`config.mk`:
```
export PLATFORM = asap7
export DESIGN_NAME = elevator_scheduler
export DESIGN_NICKNAME = d
export VERILOG_FILES = /design/src/rtl/elevator_scheduler.sv
export SDC_FILE = /design/constraint.sdc
export NUM_CORES = 1
export LEC_CHECK = 0
export ABC_AREA = 1
export CELL_PAD_IN_SITES_DETAIL_PLACEMENT = 0
export CELL_PAD_IN_SITES_GLOBAL_PLACEMENT = 1
export CORE_AREA = 1.2 1.2 14.3 10.6
export CORNER = TC
export DETAILED_ROUTE_END_ITERATION = 12
export DIE_AREA = 0 0 15.5 11.8
export DONT_BUFFER_PORTS = 1
export GPL_ROUTABILITY_DRIVEN = 0
export PLACE_DENSITY = 0.77
export SLEW_MARGIN = 5
export SYNTH_ARGS = -nofsm -noshare
export SYNTH_HDL_FRONTEND = slang
export SYNTH_SLANG_ARGS = --single-unit
export TNS_END_PERCENT = 10
```
`constraint.sdc`:
```
# times in ps, capacitances in fF
create_clock -name clk -period 990 [get_ports clk]
set_clock_uncertainty 20 [all_clocks]
set_input_delay 0 -clock clk [delete_from_list [all_inputs] [get_ports clk]]
set_output_delay 0 -clock clk [all_outputs]
set_load 1 [all_outputs]
```
`src/rtl/elevator_scheduler.sv`:
```
// Single-car elevator sequencer: latches floor calls, picks the next move with a SCAN policy,
// and times per-floor travel and door dwell.
module elevator_scheduler #(
    parameter int NUM_FLOORS    = 6,
    parameter int FLOOR_W       = 3,
    parameter int TRAVEL_CYCLES = 100000000,
    parameter int DOOR_CYCLES   = 200000000
) (
    input  logic                  clk,
    input  logic                  reset,
    input  logic [NUM_FLOORS-1:0] in,
    output logic [FLOOR_W-1:0]    floor,
    output logic                  dir_up,
    output logic                  moving,
    output logic                  door_open,
    output logic [NUM_FLOORS-1:0] pending
);

    localparam int MAX_CYCLES = (TRAVEL_CYCLES > DOOR_CYCLES) ? TRAVEL_CYCLES : DOOR_CYCLES;
    localparam int TIMER_W    = $clog2(MAX_CYCLES + 1);
    localparam logic [TIMER_W-1:0] TRAVEL_LAST = TIMER_W'(TRAVEL_CYCLES - 1);
    localparam logic [TIMER_W-1:0] DOOR_LAST   = TIMER_W'(DOOR_CYCLES - 1);

    typedef enum logic [1:0] {
        IDLE      = 2'd0,
        MOVE_UP   = 2'd1,
        MOVE_DOWN = 2'd2,
        DOOR      = 2'd3
    } state_t;

    state_t               state;
    logic [TIMER_W-1:0]   timer;

    logic [FLOOR_W-1:0]   eval_floor;
    logic                 at_last;
    logic                 up_req;
    logic                 dn_req;
    logic                 here;
    state_t               d_state;
    logic                 d_dir;
    logic                 d_moving;
    logic                 d_door;
    logic                 entering_door;
    logic [NUM_FLOORS-1:0] clr;

    // Decision is evaluated against the floor the car will occupy after this edge:
    // the arrival floor on a travel terminal count, otherwise the current floor.
    always_comb begin
        at_last    = 1'b0;
        eval_floor = floor;
        case (state)
            MOVE_UP: begin
                at_last    = (timer == TRAVEL_LAST);
                eval_floor = floor + FLOOR_W'(1);
            end
            MOVE_DOWN: begin
                at_last    = (timer == TRAVEL_LAST);
                eval_floor = floor - FLOOR_W'(1);
            end
            default: begin
                at_last    = 1'b0;
                eval_floor = floor;
            end
        endcase

        up_req = 1'b0;
        dn_req = 1'b0;
        here   = 1'b0;
        for (int i = 0; i < NUM_FLOORS; i++) begin
            if (FLOOR_W'(i) > eval_floor) up_req = up_req | pending[i];
            if (FLOOR_W'(i) < eval_floor) dn_req = dn_req | pending[i];
            if (FLOOR_W'(i) == eval_floor) here = here | pending[i];
        end

        d_dir = dir_up;
        if (here) begin
            d_state = DOOR;
        end else if (dir_up && up_req) begin
            d_state = MOVE_UP;
        end else if (!dir_up && dn_req) begin
            d_state = MOVE_DOWN;
        end else if (up_req) begin
            d_state = MOVE_UP;
            d_dir   = 1'b1;
        end else if (dn_req) begin
            d_state = MOVE_DOWN;
            d_dir   = 1'b0;
        end else begin
            d_state = IDLE;
        end
        d_moving = (d_state == MOVE_UP) || (d_state == MOVE_DOWN);
        d_door   = (d_state == DOOR);

        entering_door = d_door && ((state == IDLE) || at_last);
        for (int i = 0; i < NUM_FLOORS; i++) begin
            clr[i] = (FLOOR_W'(i) == eval_floor) && (entering_door || (state == DOOR));
        end
    end

    always_ff @(posedge clk) begin
        if (reset) begin
            state     <= IDLE;
            timer     <= '0;
            floor     <= '0;
            dir_up    <= 1'b1;
            moving    <= 1'b0;
            door_open <= 1'b0;
            pending   <= '0;
        end else begin
            pending <= (pending | in) & ~clr;
            case (state)
                IDLE: begin
                    if (d_state != IDLE) begin
                        state     <= d_state;
                        dir_up    <= d_dir;
                        timer     <= '0;
                        moving    <= d_moving;
                        door_open <= d_door;
                    end
                end
                MOVE_UP, MOVE_DOWN: begin
                    if (at_last) begin
                        floor     <= eval_floor;
                        state     <= d_state;
                        dir_up    <= d_dir;
                        timer     <= '0;
                        moving    <= d_moving;
                        door_open <= d_door;
                    end else begin
                        timer <= timer + TIMER_W'(1);
                    end
                end
                DOOR: begin
                    if (timer == DOOR_LAST) begin
                        state     <= IDLE;
                        timer     <= '0;
                        moving    <= 1'b0;
                        door_open <= 1'b0;
                    end else begin
                        timer <= timer + TIMER_W'(1);
                    end
                end
                default: begin
                    state     <= IDLE;
                    timer     <= '0;
                    moving    <= 1'b0;
                    door_open <= 1'b0;
                end
            endcase
        end
    end

endmodule

```
`asap7_excerpts/config.mk`:
```
# From asap7/config.mk (excerpt)
# A value set with ?= is a default, which the design's own settings replace.
export DONT_USE_CELLS          = *x1p*_ASAP7* *xp*_ASAP7*
export DONT_USE_CELLS          += SDF* ICG*
export IO_PLACER_H             ?= M4
export IO_PLACER_V             ?= M5
export PLACE_DENSITY ?= 0.60
export MIN_ROUTING_LAYER       ?= M2
export MIN_CLK_ROUTING_LAYER   ?= M4
export MAX_ROUTING_LAYER       ?= M7
```
`asap7_excerpts/tech.lef`:
```
# From asap7/lef/asap7_tech_1x_201209.lef (excerpt)
LAYER M1
  TYPE ROUTING ;
  DIRECTION VERTICAL ;
  PITCH 0.036 ;
  WIDTH 0.018 ;
END M1
LAYER M2
  TYPE ROUTING ;
  DIRECTION HORIZONTAL ;
  WIDTH 0.018 ;
  PITCH 0.045 0.036 ;
END M2
LAYER M3
  TYPE ROUTING ;
  DIRECTION VERTICAL ;
  PITCH 0.036 ;
  WIDTH 0.018 ;
END M3
LAYER M4
  TYPE ROUTING ;
  DIRECTION HORIZONTAL ;
  PITCH 0.048 ;
  WIDTH 0.024 ;
END M4
LAYER M5
  TYPE ROUTING ;
  DIRECTION VERTICAL ;
  PITCH 0.048 ;
  WIDTH 0.024 ;
END M5
LAYER M6
  TYPE ROUTING ;
  DIRECTION HORIZONTAL ;
  PITCH 0.064 ;
  WIDTH 0.032 ;
END M6
LAYER M7
  TYPE ROUTING ;
  DIRECTION VERTICAL ;
  PITCH 0.064 ;
  WIDTH 0.032 ;
  TYPE ROUTING ;
  DIRECTION VERTICAL ;
END M7
# From asap7/lef/asap7sc7p5t_28_R_1x_220121a.lef (excerpt)
SITE asap7sc7p5t
  CLASS CORE ;
  SIZE 0.054 BY 0.270 ;
END asap7sc7p5t
```
`asap7_excerpts/setRC.tcl`:
```
# From asap7/setRC.tcl (excerpt)
# kohm/um and fF/um, for estimates until the routed wires are extracted.
set_layer_rc -layer M2 -resistance 4.62311E-02 -capacitance 1.84542E-01
set_layer_rc -layer M3 -resistance 3.63251E-02 -capacitance 1.53955E-01
set_layer_rc -layer M4 -resistance 2.03083E-02 -capacitance 1.89434E-01
set_layer_rc -layer M5 -resistance 1.93005E-02 -capacitance 1.71593E-01
set_layer_rc -layer M6 -resistance 1.18619E-02 -capacitance 1.76146E-01
set_layer_rc -layer M7 -resistance 1.25311E-02 -capacitance 1.47030E-01
set_wire_rc -signal -resistance 3.23151E-02 -capacitance 1.73323E-01
set_wire_rc -clock -resistance 5.13971E-02 -capacitance 1.44549E-01
```
`asap7_excerpts/cells.lib`:
```
/* Parts of the Liberty data used for synthesis and timing (excerpt, values as in the source).
   Cells: for some kinds of gate, the type with the most total area after synthesis of the first
   run. Some cells of the worst setup path after synthesis of the first run are included. Delay
   tables are given for some arcs of that path. Where several tables fit an arc's edges, the slowest
   sets its delay; tables that set no delay on this path are left out. All files have the units and
   conditions of the first. Other cells, attributes and tables are omitted. */
/* asap7/lib/NLDM/asap7sc7p5t_AO_RVT_TT_nldm_211120.lib.gz */
library (asap7sc7p5t_AO_RVT_TT_nldm_211120) {
  delay_model : table_lookup;
  capacitive_load_unit (1,ff);
  leakage_power_unit : "1pW";
  time_unit : "1ps";
  voltage_unit : "1V";
  input_threshold_pct_fall : 50;
  input_threshold_pct_rise : 50;
  nom_temperature : 25;
  nom_voltage : 0.7;
  output_threshold_pct_fall : 50;
  output_threshold_pct_rise : 50;
  slew_lower_threshold_pct_fall : 10;
  slew_lower_threshold_pct_rise : 10;
  slew_upper_threshold_pct_fall : 90;
  slew_upper_threshold_pct_rise : 90;
  operating_conditions (PVT_0P7V_25C) {
    process : 1;
    temperature : 25;
    voltage : 0.7;
  }
  cell (AOI21x1_ASAP7_75t_R) {
    area : 0.11664;
    leakage_power () {
      value : 126.959;
    }
    pin (Y) {
      direction : output;
      function : "(!A1 * !B) + (!A2 * !B)";
    }
    pin (A1) {
      direction : input;
      capacitance : 1.11252;
    }
    pin (A2) {
      direction : input;
      capacitance : 0.963289;
    }
    pin (B) {
      direction : input;
      capacitance : 1.13437;
    }
  }
}
/* asap7/lib/NLDM/asap7sc7p5t_INVBUF_RVT_TT_nldm_220122.lib.gz */
library (asap7sc7p5t_INVBUF_RVT_TT_nldm_211120) {
  lu_table_template (delay_template_7x7_x1) {
    variable_1 : input_net_transition;
    variable_2 : total_output_net_capacitance;
  }
  cell (BUFx6f_ASAP7_75t_R) {
    area : 0.1458;
    pin (Y) {
      direction : output;
      function : "A";
      timing () {
        related_pin : "A";
        timing_sense : positive_unate;
        timing_type : combinational;
        cell_fall (delay_template_7x7_x1) {
          index_1 ("5, 10, 20, 40, 80, 160, 320");
          index_2 ("2.88, 5.76, 11.52, 23.04, 46.08, 92.16, 184.32");
          values ( \
            "15.8558, 18.1043, 21.8641, 28.5753, 41.4033, 66.7055, 117.228", \
            "17.6858, 19.9362, 23.7036, 30.4251, 43.2495, 68.5685, 119.083", \
            "21.2604, 23.4789, 27.2467, 33.9522, 46.7578, 72.028, 122.543", \
            "27.2737, 29.6023, 33.501, 40.2615, 53.0502, 78.4474, 128.971", \
            "35.5785, 38.1133, 42.1747, 49.1103, 61.9839, 87.2891, 137.748", \
            "46.8189, 49.6562, 54.0969, 61.3466, 74.2953, 99.6163, 150.213", \
            "62.2754, 65.5446, 70.569, 78.3292, 91.6669, 116.761, 167" \
          );
        }
      }
    }
    pin (A) {
      direction : input;
      capacitance : 1.20287;
    }
  }
}
/* asap7/lib/NLDM/asap7sc7p5t_OA_RVT_TT_nldm_211120.lib.gz */
library (asap7sc7p5t_OA_RVT_TT_nldm_211120) {
  lu_table_template (delay_template_7x7_x1) {
    variable_1 : input_net_transition;
    variable_2 : total_output_net_capacitance;
  }
  cell (OAI21x1_ASAP7_75t_R) {
    area : 0.11664;
    pin (Y) {
      direction : output;
      function : "(!A1 * !A2) + (!B)";
      timing () {
        related_pin : "B";
        timing_sense : negative_unate;
        timing_type : combinational;
        when : "(!A1 * A2)";
        cell_fall (delay_template_7x7_x1) {
          index_1 ("5, 10, 20, 40, 80, 160, 320");
          index_2 ("0.72, 1.44, 2.88, 5.76, 11.52, 23.04, 46.08");
          values ( \
            "8.22744, 10.3949, 14.5718, 22.8155, 39.2879, 71.8663, 137.19", \
            "9.81541, 11.8825, 16.1018, 24.424, 40.7615, 73.4679, 138.733", \
            "12.418, 15.0063, 19.373, 27.5656, 44.0847, 76.5652, 142.019", \
            "15.9785, 19.4435, 25.0625, 34.3845, 50.7779, 83.1818, 148.368", \
            "20.6534, 25.3402, 32.9824, 45.1841, 64.108, 96.8758, 162.109", \
            "26.772, 32.9743, 43.1117, 59.5788, 85.2036, 123.983, 189.428", \
            "34.6669, 42.8067, 56.4126, 78.2367, 112.787, 164.733, 242.815" \
          );
        }
      }
    }
    pin (A1) {
      direction : input;
      capacitance : 1.1124;
    }
    pin (A2) {
      direction : input;
      capacitance : 0.952497;
    }
    pin (B) {
      direction : input;
      capacitance : 1.25069;
    }
  }
}
/* asap7/lib/NLDM/asap7sc7p5t_SEQ_RVT_TT_nldm_220123.lib */
library (asap7sc7p5t_SEQ_RVT_TT_nldm_220123) {
  cell (DFFHQNx1_ASAP7_75t_R) {
    area : 0.2916;
    leakage_power () {
      value : 229.737;
    }
    pin (QN) {
      direction : output;
      function : "IQN";
    }
    pin (CLK) {
      direction : input;
      capacitance : 0.474736;
    }
    pin (D) {
      direction : input;
      capacitance : 0.558822;
    }
    ff (IQN,IQNN) {
      clocked_on : "CLK";
      next_state : "!D";
    }
  }
}
/* asap7/lib/NLDM/asap7sc7p5t_SIMPLE_RVT_TT_nldm_211120.lib.gz */
library (asap7sc7p5t_SIMPLE_RVT_TT_nldm_211120) {
  lu_table_template (delay_template_7x7_x1) {
    variable_1 : input_net_transition;
    variable_2 : total_output_net_capacitance;
  }
  cell (NAND2x1_ASAP7_75t_R) {
    area : 0.08748;
    leakage_power () {
      value : 91.2355;
    }
    pin (Y) {
      direction : output;
      function : "(!A) + (!B)";
      timing () {
        related_pin : "A";
        timing_sense : negative_unate;
        timing_type : combinational;
        cell_rise (delay_template_7x7_x1) {
          index_1 ("5, 10, 20, 40, 80, 160, 320");
          index_2 ("0.72, 1.44, 2.88, 5.76, 11.52, 23.04, 46.08");
          values ( \
            "10.3771, 13.3413, 19.1228, 30.5845, 53.379, 98.8811, 189.833", \
            "12.0925, 15.154, 20.9162, 32.3863, 55.2153, 100.62, 191.583", \
            "15.7507, 18.7545, 24.5881, 36.0576, 58.8838, 104.254, 195.214", \
            "21.3315, 25.3203, 32.1452, 43.7216, 66.2966, 111.945, 202.613", \
            "29.1912, 34.8475, 43.9521, 58.3469, 81.6269, 126.7, 217.199", \
            "40.4332, 48.1528, 60.5689, 80.4883, 110.823, 157.212, 247.532", \
            "57.4361, 67.6185, 84.5849, 111.54, 153.242, 214.379, 309.309" \
          );
        }
      }
    }
    pin (A) {
      direction : input;
      capacitance : 0.990183;
    }
    pin (B) {
      direction : input;
      capacitance : 0.990331;
    }
  }
  cell (NOR2x1_ASAP7_75t_R) {
    area : 0.08748;
    leakage_power () {
      value : 82.0628;
    }
    pin (Y) {
      direction : output;
      function : "(!A * !B)";
    }
    pin (A) {
      direction : input;
      capacitance : 1.00136;
    }
    pin (B) {
      direction : input;
      capacitance : 1.01718;
    }
  }
}
```
Use of the excerpt's cells after synthesis of the first run
{"cell_type": "DFFHQNx1", "n": 42, "area_um2": 12.247}
{"cell_type": "NOR2x1", "n": 58, "area_um2": 5.074}
{"cell_type": "AOI21x1", "n": 36, "area_um2": 4.199}
{"cell_type": "NAND2x1", "n": 44, "area_um2": 3.849}
{"cell_type": "OAI21x1", "n": 23, "area_um2": 2.683}
{"cell_type": "BUFx6f", "n": 4, "area_um2": 0.583}
{"cell_type": "other types (24)", "n": 195, "area_um2": 18.677}
{"cell_type": "all cells", "n": 402, "area_um2": 47.312}

Slew, load and delay along the worst setup path after synthesis of the first run
Ideal clock, no wire load.
{"block": "synth_path_start", "path_type": "reg-to-reg", "launch_clk_at_ps": 0.0}
{"cell_type": "DFFHQNx1", "arc": "CLK->QN", "edges": "rise->fall", "input_slew_ps": 0.0, "fanout": 1, "output_load_fF": 1.20, "cell_delay_ps": 47.2}
{"cell_type": "BUFx6f", "arc": "A->Y", "edges": "fall->fall", "input_slew_ps": 22.9, "fanout": 7, "output_load_fF": 6.74, "cell_delay_ps": 25.0}
{"cell_type": "INVx2", "arc": "A->Y", "edges": "fall->rise", "input_slew_ps": 12.6, "fanout": 4, "output_load_fF": 3.89, "cell_delay_ps": 14.2}
{"cell_type": "NAND2x1", "arc": "B->Y", "edges": "rise->fall", "input_slew_ps": 19.6, "fanout": 1, "output_load_fF": 1.49, "cell_delay_ps": 13.2}
{"cell_type": "FAx1", "arc": "CI->CON", "edges": "fall->rise", "input_slew_ps": 15.4, "fanout": 3, "output_load_fF": 3.00, "cell_delay_ps": 39.9}
{"cell_type": "INVx1", "arc": "A->Y", "edges": "rise->fall", "input_slew_ps": 72.9, "fanout": 2, "output_load_fF": 2.38, "cell_delay_ps": 28.6}
{"cell_type": "AOI21x1", "arc": "B->Y", "edges": "fall->rise", "input_slew_ps": 32.2, "fanout": 2, "output_load_fF": 2.27, "cell_delay_ps": 24.9}
{"cell_type": "NOR3x1", "arc": "A->Y", "edges": "rise->fall", "input_slew_ps": 31.1, "fanout": 2, "output_load_fF": 3.00, "cell_delay_ps": 25.1}
{"cell_type": "NOR2x2", "arc": "B->Y", "edges": "fall->rise", "input_slew_ps": 35.1, "fanout": 9, "output_load_fF": 8.57, "cell_delay_ps": 32.1}
{"cell_type": "OAI21x1", "arc": "B->Y", "edges": "rise->fall", "input_slew_ps": 45.3, "fanout": 1, "output_load_fF": 0.95, "cell_delay_ps": 17.8}
{"cell_type": "NAND2x1", "arc": "A->Y", "edges": "fall->rise", "input_slew_ps": 19.5, "fanout": 2, "output_load_fF": 3.52, "cell_delay_ps": 26.9}
{"cell_type": "NOR2x1", "arc": "B->Y", "edges": "rise->fall", "input_slew_ps": 38.5, "fanout": 1, "output_load_fF": 0.96, "cell_delay_ps": 16.4}
{"cell_type": "AOI21x1", "arc": "A2->Y", "edges": "fall->rise", "input_slew_ps": 18.3, "fanout": 2, "output_load_fF": 2.15, "cell_delay_ps": 19.5}
{"cell_type": "INVx2", "arc": "A->Y", "edges": "rise->fall", "input_slew_ps": 36.0, "fanout": 1, "output_load_fF": 0.96, "cell_delay_ps": 10.5}
{"cell_type": "AOI21x1", "arc": "A2->Y", "edges": "fall->rise", "input_slew_ps": 11.2, "fanout": 3, "output_load_fF": 3.56, "cell_delay_ps": 23.1}
{"cell_type": "NAND2x2", "arc": "A->Y", "edges": "rise->fall", "input_slew_ps": 39.1, "fanout": 2, "output_load_fF": 2.41, "cell_delay_ps": 15.0}
{"cell_type": "BUFx6f", "arc": "A->Y", "edges": "fall->fall", "input_slew_ps": 17.2, "fanout": 10, "output_load_fF": 9.22, "cell_delay_ps": 24.8}
{"cell_type": "OA21x2", "arc": "A1->Y", "edges": "fall->fall", "input_slew_ps": 15.2, "fanout": 1, "output_load_fF": 1.01, "cell_delay_ps": 25.4}
{"cell_type": "NOR2x1", "arc": "B->Y", "edges": "fall->rise", "input_slew_ps": 10.6, "fanout": 1, "output_load_fF": 0.56, "cell_delay_ps": 9.2}
{"block": "synth_path_end", "arrival_time_ps": 438.6, "t_required_ps": 949.3, "slack_ps": 510.7}

==> results.yml, run 1 <==
outcome:
  status: "completed"
final_layout:
  fin_cells: 503
  antenna_cells: 0
  n_fill_cell: 602
  final_core_util_pct: 43.6
  design_area_um2: 52.1
  area_growth_pct: 10.1
  layout_common_cells: "NOR2x1, INVx1, NAND2x1, DFFHQNx1"
  final_layout_size_suffix_gt1_share_pct: 28.3
  nNetsFinal: 443
  final_common_cell: "NOR2x1"
floorplanning:
  start_util_pct: 39.6
  core-area_um2: 119
  placementRows: 34
  io_pins: 20
  die_area_um2: 183
  die_h_um: 11.8
  die_w_um: 15.5
detailed_routing:
  wl_m3_um: 383
  vias: 3410
  ant_nets: 0
  wl_m2_um: 441
  routedWlPerCell_um: 1.83
  finalWirelength_um: 920
  first_iter_violations: 58
  drc_errors: 0
  vias_per_cell: 6.78
  wl_m4_um: 76
  firstDrtPassIters: 3
clock_tree:
  clk_path_buf_depth: 2
  cts_setup_buffers: 0
  ctsHtreeMaxLevel: 2
  ctsRootBufferMaster: "BUFx4"
  cts_num_sinks: 42
  cts_tree: "built"
  insertion_delay_ps: 58
  path_clk_slew_ps: 27
  cts_made_buffers: 5
timing:
  slew_headroom_pct: 49.8
  rsz0062_at_grt: "false"
  drv_slew: 0
  period_share_pct: 59.4
  clock.fmax_ghz: 1.70
  fin_crit_ps: 588
  hold_violations: 0
  max_slew.worst_pin.slew_ps: 161
  setup_viol: 0
  fin_setup_tns_ps: 0
worst_setup_path:
  regToRegStartpoint: "state[1]"
  r2r_setup_slack_ps: 402
  worstSetupEndpointType: "flop"
  cp_max_fo: 20
  critPathKind: "flop to flop"
  r2r_cells: 15
  crit_arrival_ps: 625
  critical_path_required_ps: 1027
  cp-start-kind: "flop"
  r2r_end: "timer[0]"
worst_hold_path:
  worstHoldStart: "reset"
  min_to: "timer[12]"
  hold_depth: 6
  hp-class: "input pin to flop"
yosys:
  ys_seq_elements: 42
  netlist_instances: 402
  synth.top_cells.by_area: "DFFHQNx1, NOR2x1, AOI21x1, NAND2x1, OAI21x1"
  ys_types: 30
  synth_top_area_share_pct: 25.9
  synth_largest_area_cell: "DFFHQNx1"
  synth_area_per_cell_um2: 0.118
  ys_warn_count: 1
  async_reset_ff_share_pct: 0
  ys_seq_area_share_pct: 25.9
  syn_area_um2: 47.3
  synth_top_flop_cell: "DFFHQNx1"
  syn-num-nets: 411
pwr:
  max-vdd-ir-drop_uv: 1330
  leakage_uw: 0.0448
  powerDensity_nw_per_um2: 4890
grt:
  grt_pass1_vias: 2964
  grt_max_degree: 24
  grt_overflow: 0
  grt_usage_pct: 6.25
  grt_pass1_wl_um: 1470
flow_run:
  max_cap_viol_count: 0
placement:
  dp_hpwl_um: 688
  placed_cells: 459
  place_area_um2: 48.2
  portBuffers: 0
report_power, final:
group	leakage [µW]	internal [µW]	switching [µW]
Combinational	0.0337	44.8	103
Sequential	0.00928	57.5	5.79
Clock	0.00176	25.2	17.9
critical path, cell delays in order, from the launching register on:
cell	delay [ps]
DFFHQNx1	84
INVx2	29
NAND2x1	17
FAx1	46
INVx1	31
AOI21x1	27
NOR3x1	28
NOR2x2	35
AND3x1	41
AOI21x1	21
NAND3x2	32
AOI21x1	26
NAND2x2	63
OA21x2	44
NOR2x1	10
BUFx2	21
stage by stage:
stage	total power (µW)	hold WS (ps)	setup slack, ps
detailed placement	208	-17.9	431
floorplan	202	-0.857	511
CTS	255	0.211	405
global placement	208	-18.3	433
finish	255	7.52	402
global route	265	9.22	379
synthesized netlist by cell type, drive strengths merged, types with 5 or more instances:
| library cell | number |
|---|---|
| NOR3 | 5 |
| AND2 | 17 |
| AND3 | 25 |
| XOR2 | 16 |
| DFFHQN | 42 |
| NAND2 | 48 |
| NAND3 | 7 |
| OR3 | 9 |
| OAI21 | 23 |
| AND4 | 6 |
| OA211 | 6 |
| AND5 | 7 |
| NOR2 | 60 |
| BUF | 11 |
| INV | 49 |
| OA21 | 26 |
| AOI21 | 36 |
state kept, by name, summed over array words and instances, names as in the netlist:
name	cells
floor	3
dir_up	1
moving	1
door_open	1
timer	28
state	2
pending	6
how the worst max path moves through the flow:
stage,start,end,cells after the start
2_1_floorplan,state[1],timer[0],18
3_3_place_gp,state[1],timer[0],14
3_5_place_dp,state[1],timer[0],14
4_1_cts,state[1],timer[0],15
5_1_grt,state[1],timer[0],15
6_report,state[1],timer[0],15
cell type report:
| cell class | instances | area [µm²] | area share, % |
|---|---|---|---|
| sequential | 42 | 12.2 | 23.5 |
| inverter | 49 | 2.20 | 4.23 |
| multi-input combinational | 300 | 31.8 | 61.0 |
| tap | 68 | 1.98 | 3.81 |
| timing repair buffer | 36 | 2.62 | 5.04 |
| clock buffer | 8 | 1.27 | 2.44 |
timing repair:
| action | in CTS | in global routing |
|---|---|---|
| hold buffers | 35 | 1 |
| endpoints found under the hold margin | 42 | 1 |
| resized for setup | 0 | 0 |
cell families after synthesis:
kind of cell    share of synthesized area, %
fa+ha+maj                              0.431
compound gates                          22.7
xor+xnor                                5.76
simple gates                            38.2
flops                                   25.9
buf+inv                                 7.00
per-layer routing:
layer	up-vias	GRT usage (%)
M4	27	1.67
M2	1836	16.6
M6	0	0
M7	-	0
M5	2	1.24
M3	156	10.9
M1	1389	-
No activity file was read; power rests on OpenSTA's default activity.
==> run 2, diff against run 1 <==
--- a/config.mk
+++ b/config.mk
@@ -14,7 +14,7 @@
 export DIE_AREA = 0 0 15.5 11.8
 export DONT_BUFFER_PORTS = 1
 export GPL_ROUTABILITY_DRIVEN = 0
-export PLACE_DENSITY = 0.77
+export PLACE_DENSITY = 0.79
 export SLEW_MARGIN = 5
 export SYNTH_ARGS = -nofsm -noshare
 export SYNTH_HDL_FRONTEND = slang
==> constraint.sdc (replaced) <==
# times in ps, capacitances in fF
create_clock -name clk -period 490 [get_ports clk]
set_clock_uncertainty 20 [all_clocks]
set_input_delay 0 -clock clk [delete_from_list [all_inputs] [get_ports clk]]
set_output_delay 0 -clock clk [all_outputs]
set_load 1 [all_outputs]
==> run 2 against run 1 <==
Against the previous run:
- first-iteration DRC count is 40% higher
- sequential power is 94% higher
- design area is 2.1% higher
- critical path depth is 1 higher
- sequential share of layout area is 0.48 points lower
- critical path type unchanged
- wire length is 4.8% higher
- largest cell class unchanged
- cell count is 2.4% higher
==> results.yml, run 2 (same netlist as run 1, synthesis figures left out) <==
detailed_routing:
  drc_errors: 0
  routedWlPerCell_um: 1.87
  wl_m3_um: 408
  wl_m2_um: 437
  wl_m4_um: 91
  firstDrtPassIters: 3
  vias: 3619
  ant_nets: 0
  finalWirelength_um: 964
  vias_per_cell: 7.03
  first_iter_violations: 81
worst_setup_path:
  cp_max_fo: 10
  critPathKind: "flop to flop"
  critical_path_required_ps: 524
  worstSetupEndpointType: "flop"
  cp-start-kind: "flop"
  crit_arrival_ps: 509
floorplanning:
  die_h_um: 11.8
  core-area_um2: 119
  die_w_um: 15.5
  io_pins: 20
  placementRows: 34
  die_area_um2: 183
  start_util_pct: 39.6
clock_tree:
  cts_num_sinks: 42
  clk_path_buf_depth: 2
  insertion_delay_ps: 58
  ctsHtreeMaxLevel: 2
  ctsRootBufferMaster: "BUFx4"
  path_clk_slew_ps: 26
  cts_made_buffers: 5
  cts_tree: "built"
final_layout:
  final_layout_size_suffix_gt1_share_pct: 31.1
  layout_common_cells: "NOR2x1, INVx1, NAND2x1, DFFHQNx1, AOI21x1"
  top_regs: "timer (28), pending (6), floor (3)"
  final_core_util_pct: 44.5
  regMostFlops: "timer"
  antenna_cells: 0
  largest_reg_flops: 28
  area_growth_pct: 12.4
  nNetsFinal: 455
  final_common_cell: "NOR2x1"
  fin_cells: 515
flow_run:
  max_cap_viol_count: 0
timing:
  rsz0062_at_grt: "true"
  clock.fmax_ghz: 2.11
  drv_slew: 0
  hold_violations: 0
  period_share_pct: 96.9
  max_slew.worst_pin.slew_ps: 169
  fin_crit_ps: 475
  setup_viol: 0
  slew_headroom_pct: 47.3
grt:
  grt_usage_pct: 6.42
  grt_pass1_wl_um: 1530
  grt_max_degree: 24
  grt_pass1_vias: 3161
  grt_overflow: 0
worst_hold_path:
  hp-class: "input pin to flop"
outcome:
  status: "completed"
placement:
  placed_cells: 468
  dp_hpwl_um: 710
  portBuffers: 0
pwr:
  max-vdd-ir-drop_uv: 2180
  leakage_uw: 0.0467
  powerDensity_nw_per_um2: 9950
==> run 2: changes by cell type in the layout (fill, tap and decap cells not counted), sizes merged <==
| cell | before | now |
|---|---|---|
| BUF | 44 | 54 |
| NOR2 | 60 | 61 |
| INV | 49 | 50 |
==> run 2: metal layers <==
layer / share of wire [%] / global-route usage [%] / vias to the layer above
M7: 0 / 0 / -
M6: 0 / 0 / 0
M5: 2.8 / 1.50 / 0
M4: 9.4 / 1.40 / 22
M3: 42 / 10.9 / 200
M2: 45 / 17.5 / 1984
M1: - / - / 1413
==> run 2: path summary, 6_finish.rpt <==
| path | start | endpoint | slack [ps] | cells past startpoint |
|---|---|---|---|---|
| hold reg to reg | door_open | door_open | 54 | 3 |
| setup reg to reg | state[1] | timer[21] | 15 | 16 |
| hold / removal | in[5] | pending[5] | 1 | 5 |
| setup / recovery | state[1] | timer[21] | 15 | 16 |
==> run 2: per-stage QoR <==
stage	setup TNS (ps)	setup WS, ps	area [µm²]	hold WS, ps	total power, µW
2_1_floorplan	0	10.7	47.3	-0.857	407
5_1_grt	-8.16	-1.94	53.2	0.605	548
6_report	0	15.3	53.2	1.48	529
4_1_cts	0	8.32	51.9	1.44	498
3_3_place_gp	0	16.7	49.0	-18.1	436
3_5_place_dp	0	16.2	49.0	-18.5	436
==> run 2: worst max-delay path: stages, from the launching register on <==
cell and delay (ps):
DFFHQNx1 61, INVx2 18, NAND2x1 19, FAx1 64
INVx1 20, NAND2x1 15, NAND2x2 27, OAI21x1 24
BUFx6f 24, OAI21x1 13, AOI21x1 13, OAI21x1 26
AOI21x1 28, NAND2x2 19, BUFx3 33, NOR2x1 17
OA21x2 26
==> run 2: repair_timing <==
action / 4_1_cts / 5_1_grt
hold buffers: 30 / 0
setup endpoints to repair: 0 / 37
resized for setup: 0 / 5
setup buffers: 0 / 8
endpoints found under the hold margin: 42 / 0
==> run 2: final cells by class <==
class | count | area, µm²
Clock inverter | 1 | 0.0729
Multi-Input combinational cell | 301 | 32.2
Inverter | 49 | 2.20
Clock buffer | 7 | 0.656
Tap cell | 68 | 1.98
Timing Repair Buffer | 47 | 3.79
Sequential cell | 42 | 12.2
Fill cell | 594 | 66.3
==> run 2: where the power goes <==
part	internal, µW	total (µW)	switching [µW]
Combinational	121	348	227
Sequential	116	123	6.68
Clock	23.4	58.5	35.1
==> run 3, diff against run 2 <==
--- a/config.mk
+++ b/config.mk
@@ -8,13 +8,13 @@
 export ABC_AREA = 1
 export CELL_PAD_IN_SITES_DETAIL_PLACEMENT = 0
 export CELL_PAD_IN_SITES_GLOBAL_PLACEMENT = 1
-export CORE_AREA = 1.2 1.2 14.3 10.6
+export CORE_AREA = 1.2 1.2 13.6 10.1
 export CORNER = TC
 export DETAILED_ROUTE_END_ITERATION = 12
-export DIE_AREA = 0 0 15.5 11.8
+export DIE_AREA = 0 0 14.8 11.3
 export DONT_BUFFER_PORTS = 1
 export GPL_ROUTABILITY_DRIVEN = 0
-export PLACE_DENSITY = 0.79
+export PLACE_DENSITY = 0.86
 export SLEW_MARGIN = 5
 export SYNTH_ARGS = -nofsm -noshare
 export SYNTH_HDL_FRONTEND = slang
==> run 3 against run 2 <==
Against the previous run:
- worst hold slack improved by 0.31 ps
- wire length increased by 5.3%
- utilization rose by 5.8 points
- sequential power hardly changed
- first-iteration DRC count decreased by 8.6%
- non-clock buffer count rose by 3
- cell count down 0.39%
- setup slack improved by 1.8 ps
- via count is 0.88% lower
- largest power group unchanged
==> results.yml, run 3 (same netlist as run 1, synthesis figures left out) <==
floorplanning:
  die_area_um2: 167
  io_pins: 20
  start_util_pct: 44.5
  die_h_um: 11.3
  placementRows: 32
  core-area_um2: 106
  die_w_um: 14.8
worst_setup_path:
  cp-start-kind: "flop"
  cp_common_cell: "NAND2x2"
  critPathKind: "flop to flop"
  cp_slowest_stage_delay_ps: 60
  worstSetupEndpointType: "flop"
  worst_path_max_delay_cell: "DFFHQNx1"
  crit_arrival_ps: 509
  path_cells: "INVx2, NAND2x2, FAx1, BUFx3, INVx1, NAND2x1, NAND2x2, OAI21x1, OAI21x1, NAND2x2, NOR2x1, AOI21x1, INVx2, AOI21x1, NAND2x2, BUFx12f, NOR2x1, OA21x2"
  critical_path_required_ps: 526
  cp_max_fo: 20
detailed_routing:
  first_iter_violations: 74
  vias: 3587
  routedWlPerCell_um: 1.98
  ant_nets: 0
  wl_m2_um: 444
  finalWirelength_um: 1020
  drc_errors: 0
  vias_per_cell: 6.99
  routed.top_layer: "M5"
  wl_m3_um: 426
  firstDrtPassIters: 4
  wl_m4_um: 120
pwr:
  leakage_uw: 0.0479
  powerDensity_nw_per_um2: 10200
  design_power_total_uw: 548
  max-vdd-ir-drop_uv: 2560
clock_tree:
  cts_num_sinks: 42
  cts_tree: "built"
  cts_made_buffers: 5
  ctsHtreeMaxLevel: 2
  insertion_delay_ps: 58
  clk_path_buf_depth: 2
  path_clk_slew_ps: 26
  ctsRootBufferMaster: "BUFx4"
grt:
  grt_max_degree: 24
  grt_pass1_vias: 3234
  grt_pass1_wl_um: 1570
  grt_usage_pct: 7.30
  grt_overflow: 0
final_layout:
  final_common_cell: "NOR2x1"
  final_core_util_pct: 50.3
  regMostFlops: "timer"
  final_layout_size_suffix_gt1_share_pct: 31.2
  antenna_cells: 0
  nNetsFinal: 458
  area_growth_pct: 13.1
  layout_common_cells: "NOR2x1, INVx1, DFFHQNx1, NAND2x1, AOI21x1"
  top_regs: "timer (28), pending (6), floor (3)"
  largest_reg_flops: 28
timing:
  period_share_pct: 96.5
  clock.fmax_ghz: 2.11
  drv_slew: 0
  hold_violations: 0
  fin_ws_ps: 17.1
  max_slew.worst_pin.slew_ps: 167
  slew_headroom_pct: 47.7
  fin_crit_ps: 473
  whs_ps: 1.79
  setup_viol: 0
placement:
  dp_hpwl_um: 738
  portBuffers: 0
  pre_cts_ws_ps: 2.26
outcome:
  status: "completed"
flow_run:
  max_cap_viol_count: 0
worst_hold_path:
  hp-class: "input pin to flop"
==> run 3: power breakdown <==
group	leakage, µW	switching (µW)	internal, µW
sequential	0.00928	7.26	116
clock	0.00121	35.0	35.6
combinational	0.0374	230	124
==> run 3: critical path: cells and delay by family, from the launching register on <==
kind                     cells  cell delay [ps]
buffers and inverters        5               96
AO/OA/AOI/OAI                5              119
flip-flops                   1               60
adder cells (fa/ha/maj)      1               47
AND/OR/NAND/NOR              7              120
==> run 3: path summary, 6_finish.rpt <==
path / cells past startpoint / startpoint / slack [ps] / endpoint
setup / recovery: 18 / state[1] / 17 / timer[21]
hold / removal: 5 / in[4] / 2 / pending[4]
setup reg to reg: 18 / state[1] / 17 / timer[21]
hold reg to reg: 3 / moving / 54 / moving
==> run 3: what timing repair did <==
action                     CTS  global route
resized for setup            0             6
setup endpoints to repair    0            37
hold buffers                29             0
hold endpoints to repair    42             0
setup buffers                0            14
==> run 3: per-stage QoR <==
stage / setup TNS [ps] / cell area, µm² / instances
after floorplan: 0 / 47.3 / 402
after global placement: 0 / 48.7 / 462
after detailed placement: 0 / 48.7 / 462
after CTS: 0 / 51.8 / 498
after global routing: -15.8 / 53.5 / 513
final: 0 / 53.5 / 513
==> run 3: layout make-up <==
type	count	area, µm²
clock buffer	7	0.919
fill	539	52.9
inverter	49	2.20
multi-input combinational	301	32.1
sequential	42	12.2
tap	64	1.87
timing repair buffer	50	4.13
==> run 3: per-layer routing <==
| metal | GRT usage (%) | vias to the layer above |
|---|---|---|
| M1 | - | 1419 |
| M2 | 19.7 | 1907 |
| M3 | 12.6 | 238 |
| M4 | 2.24 | 23 |
| M5 | 0.996 | 0 |
| M6 | 0 | 0 |
| M7 | 0 | - |
